## config.mk

```make
export PLATFORM = ihp-sg13g2
export DESIGN_NAME = field_line_clear_ctrl_flat
export DESIGN_NICKNAME = d
export VERILOG_FILES = /design/src/rtl/tetris_pkg.sv /design/src/rtl/field_line_clear_ctrl_if.sv /design/src/rtl/row_full_det.sv /design/src/rtl/field_line_clear_ctrl.sv /design/src/flat_wrapper.sv
export SDC_FILE = /design/constraint.sdc
export NUM_CORES = 2
export LEC_CHECK = 0
export BUFFER_PORTS_ARGS = -buffer_cell sg13g2_buf_2
export CORE_ASPECT_RATIO = 0.5
export CORE_MARGIN = 17
export CORE_UTILIZATION = 29
export DETAILED_ROUTE_END_ITERATION = 10
export PLACE_DENSITY = 0.5
export REMOVE_ABC_BUFFERS = 1
export SYNTH_ARGS = -nofsm -noshare
export SYNTH_HDL_FRONTEND = slang
export SYNTH_HIERARCHICAL = 1
export SYNTH_SLANG_ARGS = --single-unit
export TNS_END_PERCENT = 20
```

## constraint.sdc

```tcl
create_clock -name clk_i -period 2.35 [get_ports clk_i]
set_input_delay 0.235 -clock clk_i [delete_from_list [all_inputs] [get_ports clk_i]]
set_output_delay 0.235 -clock clk_i [all_outputs]
set_load 0.05 [all_outputs]
```

## src/rtl/tetris_pkg.sv

```systemverilog
// Shared field geometry, field/row types and the line-clear FSM encoding.
package tetris_pkg;

    localparam int unsigned ROW_CNT     = 20;
    localparam int unsigned COL_CNT     = 10;
    localparam int unsigned COLOR_W     = 3;
    localparam int unsigned FLASH_TICKS = 6;

    localparam int unsigned FIELD_W = ROW_CNT * COL_CNT * COLOR_W;
    localparam int unsigned LINE_W  = $clog2(ROW_CNT + 1);
    localparam int unsigned ROW_W   = $clog2(ROW_CNT);
    localparam int unsigned TICK_W  = $clog2(FLASH_TICKS + 1);

    typedef logic [COLOR_W-1:0] color_t;
    typedef color_t [COL_CNT-1:0] row_t;
    typedef row_t [ROW_CNT-1:0] field_t;
    typedef logic [ROW_CNT-1:0] row_mask_t;

    typedef enum logic [2:0] {
        IDLE,
        SCAN,
        FLASH,
        COLLAPSE,
        FILL,
        DONE
    } state_t;

endpackage

```

## src/rtl/field_line_clear_ctrl_if.sv

```systemverilog
// Game-logic / renderer handshake with the line-clear controller.
interface field_line_clear_ctrl_if;
    import tetris_pkg::*;

    logic      frame_tick_i;
    logic      start_i;
    field_t    field_i;
    logic      busy_o;
    logic      done_o;
    field_t    field_o;
    logic [LINE_W-1:0] lines_o;
    row_mask_t flash_mask_o;
    logic      flash_on_o;

    modport master (
        output frame_tick_i, start_i, field_i,
        input  busy_o, done_o, field_o, lines_o, flash_mask_o, flash_on_o
    );

    modport slave (
        input  frame_tick_i, start_i, field_i,
        output busy_o, done_o, field_o, lines_o, flash_mask_o, flash_on_o
    );

endinterface

```

## src/rtl/row_full_det.sv

```systemverilog
// Flags a field row whose every cell holds a brick.
module row_full_det
    import tetris_pkg::*;
(
    input  row_t row,
    output logic full_c
);

    always_comb begin
        full_c = 1'b1;
        for (int unsigned c = 0; c < COL_CNT; c++) begin
            if (row[c] == '0) begin
                full_c = 1'b0;
            end
        end
    end

endmodule

```

## src/rtl/field_line_clear_ctrl.sv

```systemverilog
// Scans a locked field for full rows, flashes them, then collapses the field downward.
module field_line_clear_ctrl
    import tetris_pkg::*;
(
    input  logic clk_i,
    input  logic rst_i,
    field_line_clear_ctrl_if.slave bus
);

    state_t            state_q, state_d;
    field_t            field_q, field_d;
    logic [LINE_W-1:0] lines_q, lines_d;
    row_mask_t         mask_q, mask_d;
    row_mask_t         flash_mask_q, flash_mask_d;
    logic              flash_on_q, flash_on_d;
    logic [ROW_W-1:0]  rd_q, rd_d;
    logic [ROW_W-1:0]  wr_q, wr_d;
    logic [TICK_W-1:0] tick_q, tick_d;
    logic              busy_q, busy_d;
    logic              done_q, done_d;
    logic              row_full_c;

    row_full_det u_row_full_det (
        .row    (field_q[rd_q]),
        .full_c (row_full_c)
    );

    // State and datapath registers
    always_ff @(posedge clk_i) begin
        if (rst_i) begin
            state_q      <= IDLE;
            field_q      <= '0;
            lines_q      <= '0;
            mask_q       <= '0;
            flash_mask_q <= '0;
            flash_on_q   <= 1'b0;
            rd_q         <= '0;
            wr_q         <= '0;
            tick_q       <= '0;
            busy_q       <= 1'b0;
            done_q       <= 1'b0;
        end else begin
            state_q      <= state_d;
            field_q      <= field_d;
            lines_q      <= lines_d;
            mask_q       <= mask_d;
            flash_mask_q <= flash_mask_d;
            flash_on_q   <= flash_on_d;
            rd_q         <= rd_d;
            wr_q         <= wr_d;
            tick_q       <= tick_d;
            busy_q       <= busy_d;
            done_q       <= done_d;
        end
    end

    // Next-state and datapath update
    always_comb begin
        state_d      = state_q;
        field_d      = field_q;
        lines_d      = lines_q;
        mask_d       = mask_q;
        flash_mask_d = flash_mask_q;
        flash_on_d   = flash_on_q;
        rd_d         = rd_q;
        wr_d         = wr_q;
        tick_d       = tick_q;
        busy_d       = busy_q;
        done_d       = 1'b0;

        case (state_q)
            IDLE: begin
                if (bus.start_i) begin
                    state_d      = SCAN;
                    field_d      = bus.field_i;
                    lines_d      = '0;
                    mask_d       = '0;
                    flash_mask_d = '0;
                    flash_on_d   = 1'b0;
                    rd_d         = ROW_W'(ROW_CNT - 1);
                    busy_d       = 1'b1;
                end
            end

            SCAN: begin
                if (row_full_c) begin
                    mask_d[rd_q] = 1'b1;
                    lines_d      = lines_q + LINE_W'(1);
                end
                if (rd_q == '0) begin
                    if (mask_d == '0) begin
                        state_d = DONE;
                    end else begin
                        state_d      = FLASH;
                        flash_mask_d = mask_d;
                        flash_on_d   = 1'b1;
                        tick_d       = '0;
                    end
                end else begin
                    rd_d = rd_q - ROW_W'(1);
                end
            end

            FLASH: begin
                if (bus.frame_tick_i) begin
                    if (tick_q == TICK_W'(FLASH_TICKS - 1)) begin
                        state_d      = COLLAPSE;
                        flash_on_d   = 1'b0;
                        flash_mask_d = '0;
                        rd_d         = ROW_W'(ROW_CNT - 1);
                        wr_d         = ROW_W'(ROW_CNT - 1);
                    end else begin
                        flash_on_d = ~flash_on_q;
                        tick_d     = tick_q + TICK_W'(1);
                    end
                end
            end

            // Snapshot mask drives the collapse; rows at or above rd are still untouched
            COLLAPSE: begin
                if (!mask_q[rd_q]) begin
                    field_d[wr_q] = field_q[rd_q];
                    wr_d          = wr_q - ROW_W'(1);
                end
                if (rd_q == '0) begin
                    state_d = FILL;
                end else begin
                    rd_d = rd_q - ROW_W'(1);
                end
            end

            FILL: begin
                field_d[wr_q] = '0;
                if (wr_q == '0) begin
                    state_d = DONE;
                end else begin
                    wr_d = wr_q - ROW_W'(1);
                end
            end

            DONE: begin
                state_d = IDLE;
                done_d  = 1'b1;
                busy_d  = 1'b0;
            end

            default: begin
                state_d = IDLE;
            end
        endcase
    end

    assign bus.busy_o       = busy_q;
    assign bus.done_o       = done_q;
    assign bus.field_o      = field_q;
    assign bus.lines_o      = lines_q;
    assign bus.flash_mask_o = flash_mask_q;
    assign bus.flash_on_o   = flash_on_q;

endmodule

```

## src/flat_wrapper.sv

```systemverilog
// flat-port wrapper written by rule: the top's interface ports become plain ports
module field_line_clear_ctrl_flat import tetris_pkg::*;
  (clk_i, rst_i, bus_frame_tick_i, bus_start_i, bus_field_i, bus_busy_o, bus_done_o, bus_field_o, bus_lines_o, bus_flash_mask_o, bus_flash_on_o);
  field_line_clear_ctrl_if bus_i ();
  input  logic clk_i;
  input  logic rst_i;
  input wire logic [$bits(bus_i.frame_tick_i)-1:0] bus_frame_tick_i;
  input wire logic [$bits(bus_i.start_i)-1:0] bus_start_i;
  input wire logic [$bits(bus_i.field_i)-1:0] bus_field_i;
  output wire logic [$bits(bus_i.busy_o)-1:0] bus_busy_o;
  output wire logic [$bits(bus_i.done_o)-1:0] bus_done_o;
  output wire logic [$bits(bus_i.field_o)-1:0] bus_field_o;
  output wire logic [$bits(bus_i.lines_o)-1:0] bus_lines_o;
  output wire logic [$bits(bus_i.flash_mask_o)-1:0] bus_flash_mask_o;
  output wire logic [$bits(bus_i.flash_on_o)-1:0] bus_flash_on_o;
  assign bus_i.frame_tick_i = bus_frame_tick_i;
  assign bus_i.start_i = bus_start_i;
  assign bus_i.field_i = bus_field_i;
  assign bus_busy_o = bus_i.busy_o;
  assign bus_done_o = bus_i.done_o;
  assign bus_field_o = bus_i.field_o;
  assign bus_lines_o = bus_i.lines_o;
  assign bus_flash_mask_o = bus_i.flash_mask_o;
  assign bus_flash_on_o = bus_i.flash_on_o;
  field_line_clear_ctrl u_core (.clk_i(clk_i), .rst_i(rst_i), .bus(bus_i));
endmodule
```

==> flow_summary_export.csv <==
group,metric,value,unit
outcome,run_status,"finished with violations",
outcome,violations,"max-fanout violations, negative setup slack",
drt,avgViaCountPerCell,6.816,
drt,drt_pass1_iterations,5,
cells_and_area,num-fill-cells,15247,
worst_hold_path,min_to,"u_core/bus.field_o[335]",
floorplan,start_util,29.27,%
worst_hold_path,hold_class,"primary input to register",
placement,io_buffers,1231,
drt,drtAntennaViolNets,0,
floorplan,die_area,283100,sq um
timing,setup_tns,-20.03,ns
clock_tree,clock_latency,0.38,ns
grt,grt_usage,16.40,%
timing,hold_violations,0,
floorplan,core-area,243900,sq um
placement,dp.cells,7052,
setup_path,cp-end-kind,"register",
setup_path,worstReg2RegEnd,"u_core/bus.flash_mask_o[16]",
clock_tree,htreeDepth,4,
setup_path,crit_type,"register to register",
clock_tree,clkTransAtPathRegs,0.03,ns
clock_tree,clockRootBuffer,"buf_16",
setup_path,startpoint_type,"register",
grt,overflow,0,
placement,finalWeightedCongestion,0.6364,
synth,synth_top_area_share,45.58,%
drt,drc_errors,0,
setup_path,path_cells,"buf_8 > buf_16 > nor4_2 > buf_16 > buf_4 > nand2_1 > nand4_1 > or3_1 > nor3_2 > or4_1 > nor4_2 > buf_8 > nand2_2 > nor4_2 > nor4_2 > nand4_1 > nand2_2 > buf_1 > buf_2 > o21ai_1",
clock_tree,clock_path_buffers,3,
power,finalPower,54.29,mW
synth,synth-seq-area-share,45.58,%
synth,synth_area,71390,sq um
synth,ys_top_cells_by_area,"dfrbpq_1 (46%), o21ai_1 (9.4%), a22oi_1 (9.2%), nand3_1 (8.8%), mux4_1 (5.0%)",
setup_path,slowest_delay,0.29,ns
synth,synth_warnings,5,
run,maxCapViolations,0,
timing,period_needed,2.890,ns
setup_path,reg2reg_from,"u_core/rd_q[0]",
cells_and_area,area_delta_synth_final,46.00,%
synth,yosysMostFrequentCell,"o21ai_1",
setup_path,critPathArrivalTime,3.13,ns
setup_path,cp.depth,20,
timing,final-max-slew-violation-count,0,
timing,drv_fanout,1,
cells_and_area,final_core_util,42.74,%
grt,grt_pass1_vias,47275,
timing,fin_ws,-0.5401,ns
synth,yosys.area.top_type,"dfrbpq_1",
grt,antenna_found_initial,4,
setup_path,r2r_slack,-0.54,ns
clock_tree,cts_sinks,664,
grt,grt_max_degree,17,
floorplan,taps,0,
drt,totalWireLength,376700,um
timing,max_slew_margin,80.15,%
synth,synth_seq_cells,664,
power,ir_drop,16.29,mV
timing,finalSetupViolations,52,
floorplan,fp-row-count,92,
drt,routedWlPerCell,51.35,um
clock_tree,tritoncts,"done",
drt,drt_iter0_markers,6520,
setup_path,crit_required,2.59,ns
placement,dpl.hpwl,327200,um
timing,timing.fmax,346.0,MHz
synth,synthCells,4129,
clock_tree,numCtsBuffers,100,
setup_path,cpMostUsedCell,"nor4_2",
worst_hold_path,hold_depth,3,
setup_path,worstPathMaxFanout,8,
cells_and_area,drive_gt1_share,26.87,%
timing,rsz0062_at_grt,"true",
floorplan,die_y,384.8,um
cells_and_area,multi_input_area,31680,sq um
setup_path,critPathTopFamily,"simple AND/OR/NAND/NOR gates",
power,power_density,520.9,nW/um^2
synth,avgSynthCellArea,17.29,sq um
grt,grt_pass1_wl,490700,um
setup_path,cp_num_buf_inv,7,
timing,tightest_slew,0.4976,ns
floorplan,top_level_ports,1232,
timing,fin_crit_sh,123.0,%
power,p_leak,9386,nW
setup_path,rr_worst_depth,20,
synth,synth_common_cells,"o21ai_1 (740), nand3_1 (696), dfrbpq_1 (664)",
synth,ys_types,38,
timing,clock_skew,0.02491,ns
cells_and_area,regArea,32530,sq um
setup_path,crit_slowest_cell,"or4_1",
drt,vias,49992,
synth,synth_flop_cell,"dfrbpq_1",
floorplan,die_w,735.7,um
cells_and_area,fin_nets,7927,
cells_and_area,layout.cells.non_filler,7335,
worst_hold_path,hp-start,"bus_field_i[335]",
[tightest hold or removal path, stage by stage]
cell,delay (ns)
buf_2,0.06
a22oi_1,0.07
o21ai_1,0.06
[metal layers]
| metal | wire, um | vias to the layer above | GRT usage (%) |
|---|---|---|---|
| Metal2 | 171000 | 24366 | 37.71 |
| Metal4 | 33090 | 181 | 1.769 |
| Metal1 | - | 21978 | - |
| Metal3 | 168900 | 3467 | 26.87 |
| Metal5 | 3766 | - | 0.4106 |
[flip-flops by register name (all words and copies together), names as in the netlist]
name / flops
u_core/bus.field_o: 600
u_core/bus.flash_mask_o: 20
u_core/mask_q: 20
u_core/bus.lines_o: 5
u_core/rd_q: 5
u_core/wr_q: 5
u_core/state_q: 3
u_core/tick_q: 3
u_core/bus.busy_o: 1
u_core/bus.done_o: 1
u_core/bus.flash_on_o: 1
[how the worst max path moves through the flow]
| stage | start | end |
|---|---|---|
| after floorplan | u_core/rd_q[0] | u_core/bus.field_o[0] |
| final | u_core/rd_q[0] | u_core/bus.flash_mask_o[16] |
| after detailed placement | u_core/rd_q[0] | u_core/bus.flash_mask_o[4] |
| after global routing | u_core/rd_q[1] | u_core/bus.flash_mask_o[9] |
| after global placement | u_core/rd_q[0] | u_core/bus.flash_mask_o[4] |
| after CTS | u_core/rd_q[0] | u_core/state_q[0] |
[stage by stage]
step                hold WS [ns]  area [sq um]  setup slack, ns
finish                   0.09988        104200          -0.5401
global route           0.0009624        104200          -0.5685
CTS                   0.00006189        103500          -0.3732
detailed placement        0.2872         95770          -0.7556
global placement          0.2880         95740          -0.6920
floorplan                 0.2877         68880           -8.668
[area by class of cell]
type                       instances  area share (%)
antenna                            1        0.005223
clock buffer                     113           4.918
inverter                          16         0.08530
multi-input combinational       2878           30.40
sequential                       664           31.21
tie                              664           4.624
timing repair buffer            2999           28.76
[cell families after synthesis]
family	after synthesis	share of synthesized area, %
simple gates	1202	15.53
buf+inv	586	10.38
compound gates	1456	20.28
mux	220	8.222
flops	664	45.58
other cells	1	0.01017
[cells in the final DEF, fill, tap and decap left out, types with 15 or more instances in the layout]
master | Yosys | final
nand2b_1 | 43 | 43
nand4_1 | 61 | 61
mux4_1 | 94 | 94
a21oi_1 | 71 | 58
and2_1 | 87 | 86
nand2_1 | 105 | 101
o21ai_1 | 740 | 740
buf_8 | 106 | 130
a21oi_2 | 20 | 33
or3_1 | 29 | 29
a22oi_1 | 606 | 606
inv_1 | 16 | 15
dlygate4sd3_1 | 0 | 149
buf_2 | 124 | 1425
tiehi | 1 | 664
buf_4 | 85 | 196
nor2_2 | 6 | 15
nand3_1 | 696 | 696
nor2b_1 | 30 | 28
nor2_1 | 53 | 44
nor3_1 | 31 | 22
dfrbpq_1 | 664 | 664
mux2_1 | 126 | 125
buf_1 | 239 | 1080
buf_16 | 16 | 132
[where the power goes]
group	switching [mW]	total, mW	internal [mW]
Combinational	15.0	23.4	8.39
Clock	3.99	11.0	6.98
Sequential	1.35	19.9	18.6
[what timing repair did]
item	4_1_cts	5_1_grt
setup buffers	14	11
setup endpoints to repair	657	282
pin swaps	43	46
hold buffers	133	16
hold endpoints to repair	133	16
resized for setup	89	58
Note: power is estimated with default switching activity, not from simulation.
